### config.mk
export PLATFORM = ihp-sg13g2
export DESIGN_NAME = pkt_rr_mux
export DESIGN_NICKNAME = d
export VERILOG_FILES = /design/src/rtl/pkt_rr_mux_pkg.sv /design/src/rtl/rr_pick.sv /design/src/rtl/pkt_rr_mux.sv
export SDC_FILE = /design/constraint.sdc
export NUM_CORES = 1
export LEC_CHECK = 0
export BUFFER_PORTS_ARGS = -buffer_cell sg13g2_buf_2
export CORE_ASPECT_RATIO = 1.5
export CORE_UTILIZATION = 35
export DETAILED_ROUTE_END_ITERATION = 10
export GPL_TIMING_DRIVEN = 0
export SYNTH_ARGS = -nofsm -noshare
export SYNTH_HDL_FRONTEND = slang
export SYNTH_SLANG_ARGS = --single-unit
### constraint.sdc
create_clock -name clk -period 1.9 [get_ports clk]
set_input_delay 0.19 -clock clk [delete_from_list [all_inputs] [get_ports clk]]
set_output_delay 0.19 -clock clk [all_outputs]
set_load 0.03 [all_outputs]
### src/rtl/pkt_rr_mux_pkg.sv
// pkt_rr_mux_pkg: shared types and helpers for the round-robin packet multiplexer
//   state_t : arbiter state (IDLE waiting for a request, LOCK while a packet is in flight)
//   rotl1   : rotate the low n bits of a one-hot vector left by one, bit n-1 wrapping to bit 0
package pkt_rr_mux_pkg;

    typedef enum logic {IDLE, LOCK} state_t;

    localparam int MAX_N = 32;

    function automatic logic [MAX_N-1:0] rotl1(input logic [MAX_N-1:0] v, input int n);
        logic [MAX_N-1:0] r;
        r = '0;
        for (int i = 0; i < MAX_N; i++)
            if (i < n) r[5'((i + 1) % n)] = v[5'(i)];
        return r;
    endfunction

endpackage

### src/rtl/rr_pick.sv
// rr_pick: combinational round-robin pick, first set request at or above the pointer, wrapping
//   req_i  [N] : request vector
//   ptr_i  [N] : one-hot highest-priority position
//   pick_o [N] : one-hot winner, 0 when no request
module rr_pick #(
    parameter int N = 5
) (
    input  logic [N-1:0] req_i,
    input  logic [N-1:0] ptr_i,
    output logic [N-1:0] pick_o
);

    logic [2*N-1:0] dbl;
    logic [2*N-1:0] gnt;

    // Subtracting the pointer from the doubled request clears the lowest request at or
    // above the pointer and sets the bits below it; masking keeps only that request.
    // The upper copy catches the wrap-around case.
    assign dbl    = {req_i, req_i};
    assign gnt    = dbl & ~(dbl - {{N{1'b0}}, ptr_i});
    assign pick_o = gnt[N-1:0] | gnt[2*N-1:N];

endmodule

### src/rtl/pkt_rr_mux.sv
// pkt_rr_mux: packet-locked round-robin merge of N valid/ready streams onto one registered output
//   clk, rst             : clock, asynchronous active-high reset
//   in_valid_i/last_i[N] : per-stream beat valid and last-beat flag
//   in_data_i [N*W]      : stream i in bits [i*W +: W]
//   in_ready_o[N]        : per-stream accept, only ever the owner's bit
//   out_valid_o/data_o/last_o : registered output beat, out_ready_i accepts it
//   owner_o [N]          : one-hot lock holder, 0 when idle
//   busy_o               : high while a packet holds the lock
module pkt_rr_mux
    import pkt_rr_mux_pkg::*;
#(
    parameter int N = 5,
    parameter int W = 8
) (
    input  logic           clk,
    input  logic           rst,
    input  logic [N-1:0]   in_valid_i,
    input  logic [N*W-1:0] in_data_i,
    input  logic [N-1:0]   in_last_i,
    output logic [N-1:0]   in_ready_o,
    output logic           out_valid_o,
    output logic [W-1:0]   out_data_o,
    output logic           out_last_o,
    input  logic           out_ready_i,
    output logic [N-1:0]   owner_o,
    output logic           busy_o
);

    state_t         state_q, state_d;
    logic [N-1:0]   owner_q, owner_d;
    logic [N-1:0]   ptr_q, ptr_d;
    logic           busy_q, busy_d;
    logic           out_valid_q, out_valid_d;
    logic [W-1:0]   out_data_q, out_data_d;
    logic           out_last_q, out_last_d;
    logic [N-1:0]   pick;
    logic           load;
    logic           acc;
    logic [W-1:0]   sel_data;
    logic           sel_last;
    logic [MAX_N-1:0] ptr_rot;

    rr_pick #(.N(N)) u_pick (
        .req_i  (in_valid_i),
        .ptr_i  (ptr_q),
        .pick_o (pick)
    );

    // The output register can take a new beat when empty or being drained this cycle.
    assign load       = !out_valid_q || out_ready_i;
    assign in_ready_o = (state_q == LOCK) ? (owner_q & {N{load}}) : '0;
    assign acc        = |(in_valid_i & in_ready_o);
    assign ptr_rot    = rotl1(MAX_N'(owner_q), N);

    always_comb begin
        sel_data = '0;
        sel_last = 1'b0;
        for (int i = 0; i < N; i++) begin
            if (owner_q[i]) begin
                sel_data = in_data_i[i*W +: W];
                sel_last = in_last_i[i];
            end
        end
    end

    always_comb begin
        state_d     = state_q;
        owner_d     = owner_q;
        ptr_d       = ptr_q;
        busy_d      = busy_q;
        out_valid_d = acc ? 1'b1 : (load ? 1'b0 : out_valid_q);
        out_data_d  = acc ? sel_data : out_data_q;
        out_last_d  = acc ? sel_last : out_last_q;
        if (state_q == IDLE) begin
            if (|in_valid_i) begin
                state_d = LOCK;
                owner_d = pick;
                busy_d  = 1'b1;
            end
        end else if (acc && sel_last) begin
            state_d = IDLE;
            owner_d = '0;
            busy_d  = 1'b0;
            ptr_d   = ptr_rot[N-1:0];
        end
    end

    always_ff @(posedge clk or posedge rst) begin
        if (rst) begin
            state_q     <= IDLE;
            owner_q     <= '0;
            ptr_q       <= N'(1);
            busy_q      <= 1'b0;
            out_valid_q <= 1'b0;
            out_data_q  <= '0;
            out_last_q  <= 1'b0;
        end else begin
            state_q     <= state_d;
            owner_q     <= owner_d;
            ptr_q       <= ptr_d;
            busy_q      <= busy_d;
            out_valid_q <= out_valid_d;
            out_data_q  <= out_data_d;
            out_last_q  <= out_last_d;
        end
    end

    assign out_valid_o = out_valid_q;
    assign out_data_o  = out_data_q;
    assign out_last_o  = out_last_q;
    assign owner_o     = owner_q;
    assign busy_o      = busy_q;

endmodule

### ihp-sg13g2_excerpts/config.mk
# Excerpt of ihp-sg13g2/config.mk
# The design's config.mk overrides what is set with ?=.
export DONT_USE_CELLS += \
sg13g2_lgcp_1 \
sg13g2_sighold \
sg13g2_slgcp_1 \
sg13g2_dfrbp_2
export IO_PLACER_V ?= Metal2
export IO_PLACER_H ?= Metal3
export MIN_ROUTING_LAYER    ?= Metal2
export MAX_ROUTING_LAYER    ?= Metal5
### ihp-sg13g2_excerpts/tech.lef
# Excerpt of ihp-sg13g2/lef/sg13g2_tech.lef
LAYER Metal1
  TYPE ROUTING ;
  DIRECTION HORIZONTAL ;
  PITCH 0.42 ;
  WIDTH 0.16 ;
END Metal1
LAYER Metal2
  TYPE ROUTING ;
  DIRECTION VERTICAL ;
  PITCH 0.48 ;
  WIDTH 0.20 ;
END Metal2
LAYER Metal3
  TYPE ROUTING ;
  DIRECTION HORIZONTAL ;
  PITCH 0.42 ;
  WIDTH 0.20 ;
END Metal3
LAYER Metal4
  TYPE ROUTING ;
  DIRECTION VERTICAL ;
  PITCH 0.48 ;
  WIDTH 0.20 ;
END Metal4
LAYER Metal5
  TYPE ROUTING ;
  DIRECTION HORIZONTAL ;
  PITCH 0.42 ;
  WIDTH 0.20 ;
END Metal5
# Excerpt of ihp-sg13g2/lef/sg13g2_stdcell.lef
SITE CoreSite
  CLASS CORE ;
  SIZE 0.48 BY 3.78 ;
END CoreSite
### ihp-sg13g2_excerpts/setRC.tcl
# Excerpt of ihp-sg13g2/setRC.tcl
# Resistance in kohm and capacitance in pF, per um of wire. Final timing uses extracted values instead.
set_layer_rc -layer Metal2 -resistance 2.53519E-03 -capacitance 1.69121E-04
set_layer_rc -layer Metal3 -resistance 1.54329E-03 -capacitance 1.82832E-04
set_layer_rc -layer Metal4 -resistance 6.31424E-04 -capacitance 1.66454E-04
set_layer_rc -layer Metal5 -resistance 6.84051E-04 -capacitance 8.57431E-05
set_wire_rc -signal -resistance 2.07259E-03 -capacitance 1.73072E-04
set_wire_rc -clock -resistance 2.48603E-03 -capacitance 1.44812E-04
### ihp-sg13g2_excerpts/cells.lib
/* Excerpt of the cell library that the flow read, with its values unchanged. Cells: for some kinds
   of gate, the type with the most instances after synthesis of the first run. It also covers part
   of the worst setup path after layout of the first run. Delay tables are given for some arcs of
   that path. Other cells, attributes and tables are omitted. */
/* ihp-sg13g2/lib/sg13g2_stdcell_typ_1p20V_25C.lib */
library (sg13g2_stdcell_typ_1p20V_25C) {
  delay_model : table_lookup;
  capacitive_load_unit (1,pf);
  leakage_power_unit : "1pW";
  time_unit : "1ns";
  voltage_unit : "1V";
  nom_temperature : 25;
  nom_voltage : 1.2;
  operating_conditions (sg13g2_stdcell_typ_1p20V_25C) {
    process : 1;
    temperature : 25;
    voltage : 1.2;
  }
  lu_table_template (TIMING_DELAY_7x7ds1) {
    variable_1 : input_net_transition;
    variable_2 : total_output_net_capacitance;
  }
  cell (sg13g2_buf_1) {
    area : 7.2576;
    pin (X) {
      direction : "output";
      function : "A";
      max_capacitance : 0.3;
      timing () {
        related_pin : "A";
        timing_sense : positive_unate;
        timing_type : combinational;
        cell_fall (TIMING_DELAY_7x7ds1) {
          index_1 ("0.0186, 0.0966, 0.174, 0.3294, 0.6408, 1.263, 2.5074");
          index_2 ("0.001, 0.0234, 0.039, 0.0648, 0.108, 0.18, 0.3");
          values ( \
            "0.0526983, 0.107891, 0.142774, 0.200168, 0.296146, 0.455843, 0.722237", \
            "0.0854813, 0.142136, 0.177085, 0.234525, 0.330515, 0.491617, 0.756459", \
            "0.105421, 0.163464, 0.198522, 0.256115, 0.352066, 0.511884, 0.778005", \
            "0.132725, 0.194589, 0.229552, 0.287209, 0.383192, 0.54323, 0.809102", \
            "0.16867, 0.237272, 0.27227, 0.32979, 0.425438, 0.585066, 0.851331", \
            "0.212305, 0.292907, 0.329177, 0.387075, 0.482603, 0.641712, 0.908017", \
            "0.262584, 0.362418, 0.402889, 0.463657, 0.559591, 0.719389, 0.985341" \
          );
        }
      }
    }
    pin (A) {
      direction : "input";
      capacitance : 0.00226339;
      rise_capacitance : 0.00229273;
      fall_capacitance : 0.00223405;
    }
  }
  cell (sg13g2_dfrbpq_1) {
    area : 48.9888;
    cell_leakage_power : 510.516;
    pin (Q) {
      direction : "output";
      function : "IQ";
      max_capacitance : 0.3;
      timing () {
        related_pin : "CLK";
        timing_sense : non_unate;
        timing_type : rising_edge;
        cell_fall (TIMING_DELAY_7x7ds1) {
          index_1 ("0.0186, 0.0966, 0.174, 0.3294, 0.6408, 1.263, 2.5074");
          index_2 ("0.001, 0.0234, 0.039, 0.0648, 0.108, 0.18, 0.3");
          values ( \
            "0.154285, 0.209118, 0.243731, 0.300859, 0.396453, 0.555453, 0.820278", \
            "0.191894, 0.246853, 0.281603, 0.338701, 0.434144, 0.593605, 0.857955", \
            "0.217177, 0.272107, 0.306819, 0.363899, 0.459339, 0.618299, 0.883161", \
            "0.253708, 0.308658, 0.343414, 0.400468, 0.495945, 0.654813, 0.919667", \
            "0.304544, 0.359502, 0.394272, 0.451322, 0.546755, 0.705678, 0.97054", \
            "0.373717, 0.428682, 0.463415, 0.520528, 0.615938, 0.774976, 1.03977", \
            "0.460282, 0.51517, 0.549932, 0.607023, 0.702482, 0.861511, 1.12629" \
          );
        }
      }
    }
    pin (CLK) {
      direction : "input";
      capacitance : 0.00276968;
      rise_capacitance : 0.00296935;
      fall_capacitance : 0.00253673;
    }
    pin (D) {
      direction : "input";
      capacitance : 0.00141962;
      rise_capacitance : 0.00140953;
      fall_capacitance : 0.00142972;
    }
    pin (RESET_B) {
      direction : "input";
      capacitance : 0.00508666;
      rise_capacitance : 0.00509659;
      fall_capacitance : 0.00507838;
    }
    ff (IQ,IQN) {
      clear : "RESET_B'";
      clocked_on : "CLK";
      next_state : "D";
    }
  }
  cell (sg13g2_nand2_1) {
    area : 7.2576;
    cell_leakage_power : 81.2456;
    pin (Y) {
      direction : "output";
      function : "!(A*B)";
      max_capacitance : 0.3;
    }
    pin (A) {
      direction : "input";
      capacitance : 0.00288593;
      rise_capacitance : 0.00292764;
      fall_capacitance : 0.00284422;
    }
    pin (B) {
      direction : "input";
      capacitance : 0.00297812;
      rise_capacitance : 0.00309603;
      fall_capacitance : 0.0028602;
    }
  }
  cell (sg13g2_nor2b_1) {
    area : 9.072;
    cell_leakage_power : 130.258;
    pin (Y) {
      direction : "output";
      function : "!(A+!B_N)";
      max_capacitance : 0.3;
    }
    pin (A) {
      direction : "input";
      capacitance : 0.00292348;
      rise_capacitance : 0.00299738;
      fall_capacitance : 0.00284958;
    }
    pin (B_N) {
      direction : "input";
      capacitance : 0.00226593;
      rise_capacitance : 0.00229613;
      fall_capacitance : 0.00223574;
    }
  }
  cell (sg13g2_o21ai_1) {
    area : 9.072;
    cell_leakage_power : 126.64;
    pin (Y) {
      direction : "output";
      function : "!((A1+A2)*B1)";
      max_capacitance : 0.3;
    }
    pin (A1) {
      direction : "input";
      capacitance : 0.00337155;
      rise_capacitance : 0.00346418;
      fall_capacitance : 0.00327892;
    }
    pin (A2) {
      direction : "input";
      capacitance : 0.0033406;
      rise_capacitance : 0.00352754;
      fall_capacitance : 0.00315366;
    }
    pin (B1) {
      direction : "input";
      capacitance : 0.00320963;
      rise_capacitance : 0.00329962;
      fall_capacitance : 0.00311964;
    }
  }
}
Word level (Yosys, flattened, before mapping)

Index checks and enable logic that the tools add are counted.
Widths: inputs -> output; s select.

Magnitude comparators: 0
Div/mod/pow operators: 0
Multipliers: 0
Eq/ne operators: 1
Shift operators: 0
Bitwise operators: 5
Reductions and logical operators: 9
Add/subtract/negate cells: 1
Multiplexer cells: 22

Operators with widths:

| kind               | count |
|---|---|
| $mux 8             | 5 |
| $mux 5             | 4 |
| $mux 1             | 13 |
| $and 10x10->10     | 1 |
| $and 5x5->5        | 2 |
| $not 10->10        | 1 |
| $reduce_or 5->1    | 2 |
| $sub 10x5->10      | 1 |
| $or 5x5->5         | 1 |
| $reduce_and 2->1   | 2 |
| $reduce_bool 2->1  | 2 |
| $ne 2x1->1 const B | 1 |
| $logic_and 1x1->1  | 1 |
| $logic_not 1->1    | 1 |
| $logic_or 1x1->1   | 1 |

Word-level logic and storage cells: 45
Latch bits: 0
RAM bits: 0
Register bits: 22
Output and inout port bits: 21
Memories kept: 0
Bits in read-only memories: 0

Longest topological paths before layout

Gate-level depths: netlist of the first run.

Depth in word-level cells: 9
Depth in mapped cells: 7

By module

Synthesis of the first run repeated with hierarchy kept, for this count alone.

Cell total of the unflattened synthesis: 220
Area total of the unflattened synthesis: 2930.0 sq um

By module, submodules not included:

| module     | seq. area each (sq um) | cells each | instances | area an instance (sq um) |
|---|---|---|---|---|
| pkt_rr_mux | 1077.8                 | 162        | 1         | 2404.0 |
| rr_pick    | 0.0                    | 58         | 1         | 526.0 |

Worst setup path before layout of the first run

Ideal clock, no wire load.

Path type: flip-flop to flip-flop
From: reg owner_q[0] (netlist: owner_o[0])
To: reg ptr_q[3]
Setup slack: 712 ps
Stages on the path, launching flop included: 7
Library setup time: 119 ps
Data arrival time: 1069 ps
Path through: dfrbpq_1 > nor2b_2 > a21o_1 > a221oi_1 > or2_1 > buf_8 > mux2_1

Cells in the longest elaborated chain, start to end: 7

Ends and longest elaborated chain:

| item                         | line              | text |
|---|---|---|
| start, declared              | pkt_rr_mux.sv:30  | `logic [N-1:0] owner_q, owner_d;` |
| start signal, assigned       | pkt_rr_mux.sv:99  | `owner_q <= owner_d;` |
| $mux 1 (5 in a row)          | pkt_rr_mux.sv:59  | `if (owner_q[i]) begin` |
| $logic_and 1x1->1 *          | pkt_rr_mux.sv:80  | `end else if (acc && sel_last) begin` |
| $reduce_and 2->1 (no line) * | n/a               |  |
| end signal, assigned         | pkt_rr_mux.sv:100 | `ptr_q <= ptr_d;` |
| end, declared                | pkt_rr_mux.sv:31  | `logic [N-1:0] ptr_q, ptr_d;` |

Every way passes the cells marked *; elsewhere a longest branch is shown, timed or not.
A chain may end at the register's enable or synchronous reset.

Final worst setup path of the first run

From: reg owner_q[0] (netlist: owner_o[0])
To: reg ptr_q[1]

Cells in the longest elaborated chain, start to end: 7

Ends and longest elaborated chain:

| item                       | line |
|---|---|
| $mux 1 (5 in a row)        | pkt_rr_mux.sv:59 |
| $logic_and 1x1->1          | pkt_rr_mux.sv:80 |
| $reduce_and 2->1 (no line) | n/a |

Several ways; a longest one is shown, not always the timed one.

Cells and area after synthesis of the first run, for the excerpt's cell types

Cells by type:

| library cell     | count | area (sq um) |
|---|---|---|
| dfrbpq_1         | 22    | 1077.8 |
| o21ai_1          | 17    | 154.2 |
| nor2b_1          | 15    | 136.1 |
| nand2_1          | 15    | 108.9 |
| buf_1            | 8     | 58.1 |
| other types (18) | 99    | 1088.5 |
| all cells        | 176   | 2623.4 |

Worst setup path after layout of the first run, arc by arc

Extracted parasitics: loads include the wires, and delays are computed at the effective capacitance, not at the whole load.

Path type: flip-flop to flip-flop
Clock arrival at the launching flip-flop: 0.1914 ns

Arc by arc:

| library cell | pins   | edges      | wire delay to the input (ns) | input transition (ns) | output load (pF) | arc delay (ns) |
|---|---|---|---|---|---|---|
| dfrbpq_1     | CLK->Q | rise->fall | 0.0000                       | 0.0447                | 0.0352           | 0.2477 |
| nor2b_2      | B_N->Y | fall->fall | 0.0007                       | 0.1133                | 0.0135           | 0.1287 |
| buf_1        | A->X   | fall->fall | 0.0002                       | 0.0477                | 0.0488           | 0.1766 |
| a21o_1       | A2->X  | fall->fall | 0.0003                       | 0.1554                | 0.0078           | 0.1682 |
| a221oi_1     | B1->Y  | fall->rise | 0.0001                       | 0.0414                | 0.0086           | 0.1716 |
| or2_1        | B->X   | rise->rise | 0.0001                       | 0.1708                | 0.0157           | 0.1509 |
| buf_8        | A->X   | rise->rise | 0.0001                       | 0.0739                | 0.0144           | 0.0880 |
| buf_1        | A->X   | rise->rise | 0.0001                       | 0.0232                | 0.0427           | 0.1709 |
| mux2_1       | S->X   | rise->fall | 0.0005                       | 0.1787                | 0.0026           | 0.1989 |

Data arrival time: 1.6950 ns
Required time: 1.9777 ns
Setup slack: 0.2827 ns

==> results.md, run 1 <==
- YS warnings: 1
- Clk pwr share: 8.9%
- Synthesized instance count: 176
- Nets@finish: between 300 and 400
- Final hold violation count: 0
- First-pass GRT wire length: roughly 11000 um
- GRT overflow: 0
- Metal3 WL: 3200 um
- H-tree depth: 2
- Switch Pwr: 838 uW
- Top-area cell type share of the netlist area: approximately 41%
- Fmax: around 620 MHz
- Post-CTS resize count: 0
- # rows: 27
- RSZ-0062 raised after global routing: false
- Die Footprint: ~0.015 mm2
- I/O pin total: 74
- WP data required: 1.98 ns
- Max-fanout violation count: 0
- Net count after synthesis: between 200 and 250
- Crit path largest cell delay: approximately 0.25 ns
- Power density cells: ~680 mW/mm2
- Worst-path fanout max: 8
- Dominant cell type by area after synthesis: dfrbpq_1
- DRT Pass-1 Iters: 4
- Setup TNS Final: 0 ns
- Clock Sinks: 22
- Tmin final: around 1.6 ns
- Multi-input logic area: 0.00143 mm2
- Post-CTS Setup Repair Bufs: 0
- Layout Skew: roughly 0.0016 ns
- Post-synth cell types: 23
- Skew-Pair Late Insertion Delay: 0.19 ns
- Clk root buf: buf_4
- Cell mode on critical path: buf_1
- CP Cell Sequence: nor2b_2, buf_1, a21o_1, a221oi_1, or2_1, buf_8, buf_1, mux2_1
- Final ANT Viol Nets: 0
- Core box area: between 0.007 and 0.008 mm2
- Flops & latches, synth: 22
- Count leader, synth: dfrbpq_1
- Routed wire length: between 7000 and 8000 um
- DP Worst Slack: 0.299 ns
- Via/cell ratio: roughly 5.7
- Initial core utilization: a little under two fifths
- Sequential area share after synthesis: roughly 41%
- Routed wl Metal4: about 46 um
- Switching part of the total power: a little over a third
- # hold bufs at CTS: 0
- TritonCTS Buffers: 5
- Area delta synth->final: 32.0%
- Worst-path clk slew: 0.04 ns
- DRC Markers: 0
- GRT Overall Usage: under 10%
- Iter 0 DRT Violations: 89
- Int Power: 1.50 mW
- Initial antenna violation count: 0
- Tcrit/Tclk final: a little under nine tenths
- Largest net degree at the start of global routing: 9
- Reg power frac: 41.5%
- P_leak: ~250 nW
- Critical path type: reg2reg
- Top cells by area, synth: dfrbpq_1, mux2_1, o21ai_1
- Vias in the first global route: between 1500 and 2000
- Fin Hold WS: between 0.2 and 0.25 ns
- Final RePlAce weighted congestion: about 0.50
- Post-synth top flop: dfrbpq_1
- Max Root-Sink Buffers: 2
- Worst Slack Setup Final: 0.283 ns
- Worst setup EP type: flip-flop
- Comb power frac: between 40% and 50%
- CTS tree: done
- Share of cells above drive strength 1: a little under a third
- Worst hold path class: in2reg
- Avg Cell Area, Syn: approximately 15 um2
- Status: completed
- Register Area: around 0.0011 mm2
- Worst VDD drop: around 4.8 mV
- Diode count: 0
- WP data arrival: 1.70 ns
- Crit-path slowest cell: dfrbpq_1
- Pins over their slew limit: 0
- Port Buffers: 73
- # Max-Cap Violations: 0
- Slew margin rel.: 89.4%
- Tap Cells: 0
- Fill count: approximately 450
- CP Launch Type: flip-flop
- Vias: between 1500 and 2000
- Wl on Metal2: a little over 4000 um
- Synth Cell Area: 0.00262 mm2
- WL per Instance: 27.5 um
- Finish-stage setup viols: 0
- Actual slew at the worst max-slew pin: ~0.27 ns
- Hpwl dp: approximately 6200 um
- Synth cell count leaders: dfrbpq_1, o21ai_1, nand2_1, nor2b_1, a21oi_1
- DIE HEIGHT: 141 um
- Fin util: between 40% and 50%
- Final non-filler cell area: 0.00346 mm2
- Post-DP Area: around 0.0034 mm2
- Die Wd: 106 um
metrics by stage:
step / power, mW / std cells
3_3_place_gp: 2.09 / 249
3_5_place_dp: 2.14 / 262
6_report: 2.34 / 269
2_1_floorplan: 1.76 / 176
4_1_cts: 2.35 / 269
5_1_grt: 2.49 / 269
power groups by stage:
| stage | clock network, mW | registers (mW) | logic [mW] |
|---|---|---|---|
| finish | 0.208 | 0.971 | 1.16 |
| detailed placement | 0 | 0.981 | 1.16 |
| floorplan | 0 | 1.06 | 0.704 |
| CTS | 0.211 | 0.975 | 1.16 |
| global placement | 0 | 0.978 | 1.11 |
| global route | 0.228 | 0.993 | 1.27 |
worst paths after layout:
kind                               startpoint    endpoint  slack, ns  cells after the start
worst max-delay path               owner_o[0]    ptr_q[1]       0.28                      8
worst min-delay path            in_valid_i[3]  owner_o[3]       0.20                      3
worst max register to register     owner_o[0]    ptr_q[1]       0.28                      8
worst min register to register         busy_o      busy_o       0.31                      2
max in group asynchronous                 rst  owner_o[4]       1.12                      4
min in group asynchronous                 rst     state_q       0.48                      3
area by class of cell:
class | count | share of cell area, %
Multi-Input combinational cell | 139 | 41.2
Sequential cell | 22 | 31.1
Timing Repair Buffer | 86 | 21.8
Buffer | 10 | 2.62
Clock buffer | 5 | 2.10
Inverter | 5 | 0.786
Clock inverter | 2 | 0.314
layer usage:
| metal | vias up | track usage [%] | part of all wire (%) |
|---|---|---|---|
| Metal5 | - | 0 | 0 |
| Metal4 | 0 | 0 | 0.62 |
| Metal3 | 12 | 10.3 | 43 |
| Metal2 | 688 | 17.8 | 56 |
| Metal1 | 829 | - | - |
critical path: cells and delay by family (launching register included):
| family | cells | cell delay, ns |
|---|---|---|
| buffers and inverters | 3 | 0.44 |
| flip-flops | 1 | 0.25 |
| AO/OA/AOI/OAI | 2 | 0.34 |
| multiplexers | 1 | 0.20 |
| AND/OR/NAND/NOR | 2 | 0.28 |
kinds of logic (layout without fill, tap and decap cells):
group / after synthesis / after routing / share of synthesized area [%]
buf+inv: 15 / 108 / 4.50
flops: 22 / 22 / 41.1
xor+xnor: 3 / 3 / 1.66
compound gates: 49 / 49 / 19.7
simple gates: 75 / 75 / 24.8
mux: 12 / 12 / 8.30
placed cells by master (no fill, tap or decap), types with 2 or more instances in the layout:
master     n
o21ai_1   17
nor3_1    11
a21o_1     4
dfrbpq_1  22
a221oi_1   9
nand2b_1   4
nand2_1   15
nand3b_1   2
a21oi_1   14
buf_4      5
mux2_1    12
nor2_1     8
a22oi_1    5
or2_1      2
nor2b_1   15
buf_1     21
xnor2_1    2
buf_2     74
nand3_1    6
inv_1      7
and2_1    11
sequential cells by signal (all words and copies together), names as in the netlist:
name / flops
owner_o: 5
ptr_q: 5
state_q: 1
out_last_o: 1
out_valid_o: 1
busy_o: 1
out_data_o: 8
(Power assumes the default switching activity.)
==> run 2, diff against run 1 <==
--- a/config.mk
+++ b/config.mk
@@ -9,7 +9,6 @@
 export CORE_ASPECT_RATIO = 1.5
 export CORE_UTILIZATION = 35
 export DETAILED_ROUTE_END_ITERATION = 10
-export GPL_TIMING_DRIVEN = 0
 export SYNTH_ARGS = -nofsm -noshare
 export SYNTH_HDL_FRONTEND = slang
 export SYNTH_SLANG_ARGS = --single-unit
==> run 2 against run 1 <==
Net effect: maximum frequency grew 23%; largest power group unchanged; count of clock-buffer cells in the layout unchanged; critical path depth is 2 lower; total power fell by 2.9%; clock skew rose by 0.00077 ns; first-iteration DRC count up 6.7%; sequential power grew 1%; die area unchanged; critical path type unchanged; hold slack better by 0.0023 ns; routed wire length is 8.2% lower; largest cell class unchanged; combinational power shrank 7%.
==> results.md, run 2 (synthesis results as in run 1) <==
- Worst-path clk slew: 0.05 ns
- Worst hold path class: in2reg
- DRT Pass-1 Iters: 4
- Initial core utilization: 36.7%
- Final non-filler cell area: around 0.0034 mm2
- Reg2Reg Depth: 6
- Worst setup EP type: flip-flop
- Wl on Metal2: 3660 um
- Finish-stage setup viols: 0
- TritonCTS Buffers: 5
- Area delta synth->final: 29.4%
- P_leak: 248 nW
- Die Footprint: 0.0149 mm2
- Metal3 WL: slightly below 3000 um
- # rows: 27
- Worst VDD drop: around 3.5 mV
- Placed Cells: 255
- Core box area: ~0.0072 mm2
- Initial antenna violation count: 0
- Final RePlAce weighted congestion: 0.488
- Post-DP Area: ~0.0033 mm2
- Hpwl dp: 5820 um
- Final cell count without fillers: 262
- Via/cell ratio: around 5.6
- Max Root-Sink Buffers: 2
- Actual slew at the worst max-slew pin: roughly 0.22 ns
- Layout Skew: 0.00236 ns
- Share of cells above drive strength 1: 30.2%
- Largest net degree at the start of global routing: 9
- # Max-Cap Violations: 0
- Vias in the first global route: about 1500
- Max-fanout violation count: 0
- Multi-input logic area: 0.00143 mm2
- DRC Markers: 0
- Post-CTS resize count: 0
- CTS tree: done
- Fmax: approximately 760 MHz
- # hold bufs at CTS: 0
- Vias: 1457
- Port Buffers: 73
- Fill count: roughly 470
- First-pass GRT wire length: 10000 um
- I/O pin total: between 70 and 80
- Tmin final: about 1.3 ns
- CP Launch Type: flip-flop
- Commonest cells after routing, fill and taps aside: buf_2, dfrbpq_1, o21ai_1
- Post-CTS Setup Repair Bufs: 0
- Setup TNS Final: 0 ns
- Skew-Pair Late Insertion Delay: about 0.19 ns
- Worst-path fanout max: 8
- Tcrit/Tclk final: roughly 69%
- WHS Path Cells: 3
- Power density cells: 670 mW/mm2
- GRT Overall Usage: approximately 6.3%
- DIE HEIGHT: between 100 and 150 um
- Register Area: between 0.001 and 0.0015 mm2
- Commonest non-fill, non-tap cell in the layout: buf_2
- GRT overflow: 0
- WP data required: slightly below 2 ns
- Clock Sinks: 22
- Clk root buf: buf_4
- Final ANT Viol Nets: 0
- Pins over their slew limit: 0
- Die Wd: about 110 um
- Routed wire length: 6800 um
- Overall power: ~2.3 mW
- Critical path type: reg2reg
- Routed wl Metal4: ~190 um
- Final hold violation count: 0
- Max reg flops: 8
- DP Worst Slack: ~0.57 ns
- Nets@finish: approximately 320
- Iter 0 DRT Violations: 95
- Tap Cells: 0
- Diode count: 0
- Status: completed
- H-tree depth: 2
- WP data arrival: 1.39 ns
- WL per Instance: ~26 um
- RSZ-0062 raised after global routing: false
- Slew margin rel.: between 90% and 100%
- Worst Slack Setup Final: approximately 0.6 ns
-- run 2: routing by layer --
metal	up-vias	GRT usage, %	share of wire [%]
Metal2	627	16.8	54
Metal5	-	0	0
Metal3	20	9.24	43
Metal1	810	-	-
Metal4	0	0	2.8
-- run 2: area by class of cell --
type                    count  area share, %
clock buffers               5           2.14
clock inverters             2          0.321
flip-flops and latches     22           31.7
repair buffers             89           22.9
inverters                   5          0.802
multi-input cells         139           42.1
-- run 2: path summary, 6_finish.rpt --
| check | startpoint | endpoint | slack (ns) |
|---|---|---|---|
| max | owner_o[1] | ptr_q[1] | 0.58 |
| min | out_ready_i | out_valid_o | 0.20 |
| max reg2reg | owner_o[1] | ptr_q[1] | 0.58 |
| min reg2reg | busy_o | busy_o | 0.31 |
| max in group asynchronous | rst | ptr_q[1] | 1.24 |
| min in group asynchronous | rst | out_data_o[1] | 0.37 |
-- run 2: per-stage QoR --
step | hold WS (ns) | util (%)
2_1_floorplan | 0.273 | -
3_3_place_gp | 0.296 | 46.3
3_5_place_dp | 0.301 | 46.3
4_1_cts | 0.205 | 47.5
5_1_grt | 0.220 | 47.5
6_report | 0.203 | 47.5
-- run 2: report_power, final --
group | switching (mW) | internal [mW] | total, mW
Clock | 0.105 | 0.100 | 0.206
Combinational | 0.581 | 0.504 | 1.08
Sequential | 0.111 | 0.872 | 0.983
-- run 2: critical path, cell delays in order, from the launching register on --
cell	delay [ns]
dfrbpq_1	0.26
a21o_1	0.14
a21o_1	0.11
a221oi_1	0.15
or2_1	0.16
buf_1	0.19
mux2_1	0.19
==> run 3, diff against run 2 <==
==> constraint.sdc (replaced) <==
create_clock -name clk -period 1.2 [get_ports clk]
set_input_delay 0.12 -clock clk [delete_from_list [all_inputs] [get_ports clk]]
set_output_delay 0.12 -clock clk [all_outputs]
set_load 0.03 [all_outputs]
==> run 3 against run 2 <==
Net effect: total power grew 63%; utilization grew 1.5 points; hold slack lost 0.069 ns; non-clock buffer count grew 10; register-to-register slack lost 0.50 ns; critical path depth is the same; critical path type unchanged.
==> results.md, run 3 (synthesis results as in run 1) <==
- Iter 0 DRT Violations: a little over 100
- TritonCTS Buffers: 5
- Final ANT Viol Nets: 0
- Wl on Metal2: 3830 um
- Die Wd: between 100 and 150 um
- Critical path type: reg2reg
- DRT Pass-1 Iters: 4
- Commonest non-fill, non-tap cell in the layout: buf_2
- Tmin final: around 1.1 ns
- Worst hold path class: in2reg
- Finish-stage setup viols: 0
- Setup TNS Final: 0 ns
- Metal4 Usage GRT: 0%
- Diode count: 0
- Skew-Pair Late Insertion Delay: 0.19 ns
- RSZ-0062 raised after global routing: false
- Worst r2r dst: ptr_q[3]
- GRT overflow: 0
- Tap Cells: 0
- Fin util: around half
- Share of cells above drive strength 1: between 30 and 40%
- I/O pin total: 74
- Initial antenna violation count: 0
- Worst VDD drop: ~6 mV
- Max reg flops: 8
- Clk root buf: buf_4
- Fill count: 460
- Layout Skew: approximately 0.0043 ns
- WL per Instance: roughly 26 um
- CP Launch Type: flip-flop
- Tcrit/Tclk final: between 90% and 100%
- Via/cell ratio: 5.71
- Initial core utilization: about 37%
- H-tree depth: 2
- Hpwl dp: between 5000 and 6000 um
- Slew margin rel.: between 90% and 100%
- Commonest cells after routing, fill and taps aside: buf_2, dfrbpq_1, buf_1
- Final RePlAce weighted congestion: between 0.5 and 0.6
- DRC Markers: 0
- Area delta synth->final: 33.5%
- Power density cells: roughly 1100 mW/mm2
- Routed wl Metal4: around 63 um
- Clock Sinks: 22
- Worst-path fanout max: 5
- WP data arrival: approximately 1.2 ns
- Nets@finish: approximately 330
- Actual slew at the worst max-slew pin: approximately 0.21 ns
- DP Worst Slack: ~0.0081 ns
- Largest net degree at the start of global routing: 9
- First-pass GRT wire length: between 10000 and 15000 um
- # Max-Cap Violations: 0
- Status: completed
- Fmax: between 800 and 900 MHz
- Post-DP Area: around 0.0034 mm2
- Final non-filler cell area: between 0.003 and 0.004 mm2
- Crit path to: ptr_q[3]
- Vias: 1552
- CTS tree: done
- Port Buffers: 73
- Worst Slack Setup Final: just under 0.09 ns
- Reg2Reg Depth: 6
- Worst setup EP type: flip-flop
- Vias in the first global route: approximately 1600
- Reg-to-Reg Start: owner_o[1]
- GR peak layer: Metal2
- Final hold violation count: 0
- Die Footprint: 0.0149 mm2
- Metal3 WL: about 3000 um
- GR Layer Usage Metal3: roughly a tenth
- Worst-path clk slew: 0.05 ns
- DIE HEIGHT: 141 um
- P_leak: roughly 240 nW
- Core box area: approximately 0.0072 mm2
- Pins over their slew limit: 0
- Max Root-Sink Buffers: 2
- GRT Overall Usage: about 6.4%
- Routed wire length: between 6000 and 7000 um
- Max-fanout violation count: 0
- Grt Metal2 use: 16.8%
- Overall power: roughly 3.7 mW
- Critical Path Source: owner_o[1]
- # rows: 27
- R2R setup slack: slightly below 0.09 ns
- WP data required: between 1 and 1.5 ns
run 3: changes by cell type in the layout (fill, tap and decap cells not counted):
cell,delta
a21oi_2,+2
nor2_2,+1
nor2_1,-1
a21oi_1,-2
buf_2,+7
buf_1,+2
buf_4,+1
run 3: critical path, cell delays in order (launching register included):
cell,delay (ns)
dfrbpq_1,0.22
a21o_1,0.12
a21o_1,0.10
a221oi_1,0.16
or2_1,0.12
buf_1,0.11
mux2_1,0.18
run 3: timing repair:
action,CTS,global route
hold buffers,0,0
resized for setup,1,10
setup buffers,0,1
setup endpoints to repair,2,18
pin swaps,0,1
cloned,0,0
run 3: cell type report:
| class | instances | area [um2] | share of cell area [%] |
|---|---|---|---|
| inverter | 5 | 27.2 | 0.777 |
| multi-input combinational | 139 | 1440 | 41.2 |
| clock buffer | 5 | 72.6 | 2.07 |
| sequential | 22 | 1080 | 30.8 |
| clock inverter | 2 | 10.9 | 0.311 |
| timing repair buffer | 99 | 871 | 24.9 |
run 3: worst min path at each step:
stage                       end     startpoint  cells past startpoint  slack [ns]
floorplan            owner_o[1]  in_valid_i[1]                      2        0.23
global placement         busy_o         busy_o                      2        0.29
detailed placement       busy_o         busy_o                      2        0.29
CTS                 out_valid_o    out_ready_i                      3        0.13
global route         owner_o[3]  in_valid_i[3]                      3        0.14
finish              out_valid_o    out_ready_i                      3        0.13
run 3: layer usage:
metal | vias up | share of wire (%)
Metal5 | - | 0
Metal4 | 0 | 0.91
Metal3 | 22 | 44
Metal2 | 699 | 55
Metal1 | 831 | -
run 3: power by group:
part	total, mW	internal (mW)	switching (mW)
Combinational	1.86	0.869	0.993
Clock	0.325	0.159	0.166
Sequential	1.52	1.38	0.141
run 3: per-stage QoR:
step           cells  hold WS (ns)
2_1_floorplan    176         0.225
3_5_place_dp     264         0.294
6_report         272         0.134
3_3_place_gp     264         0.294
5_1_grt          272         0.143
4_1_cts          271         0.130
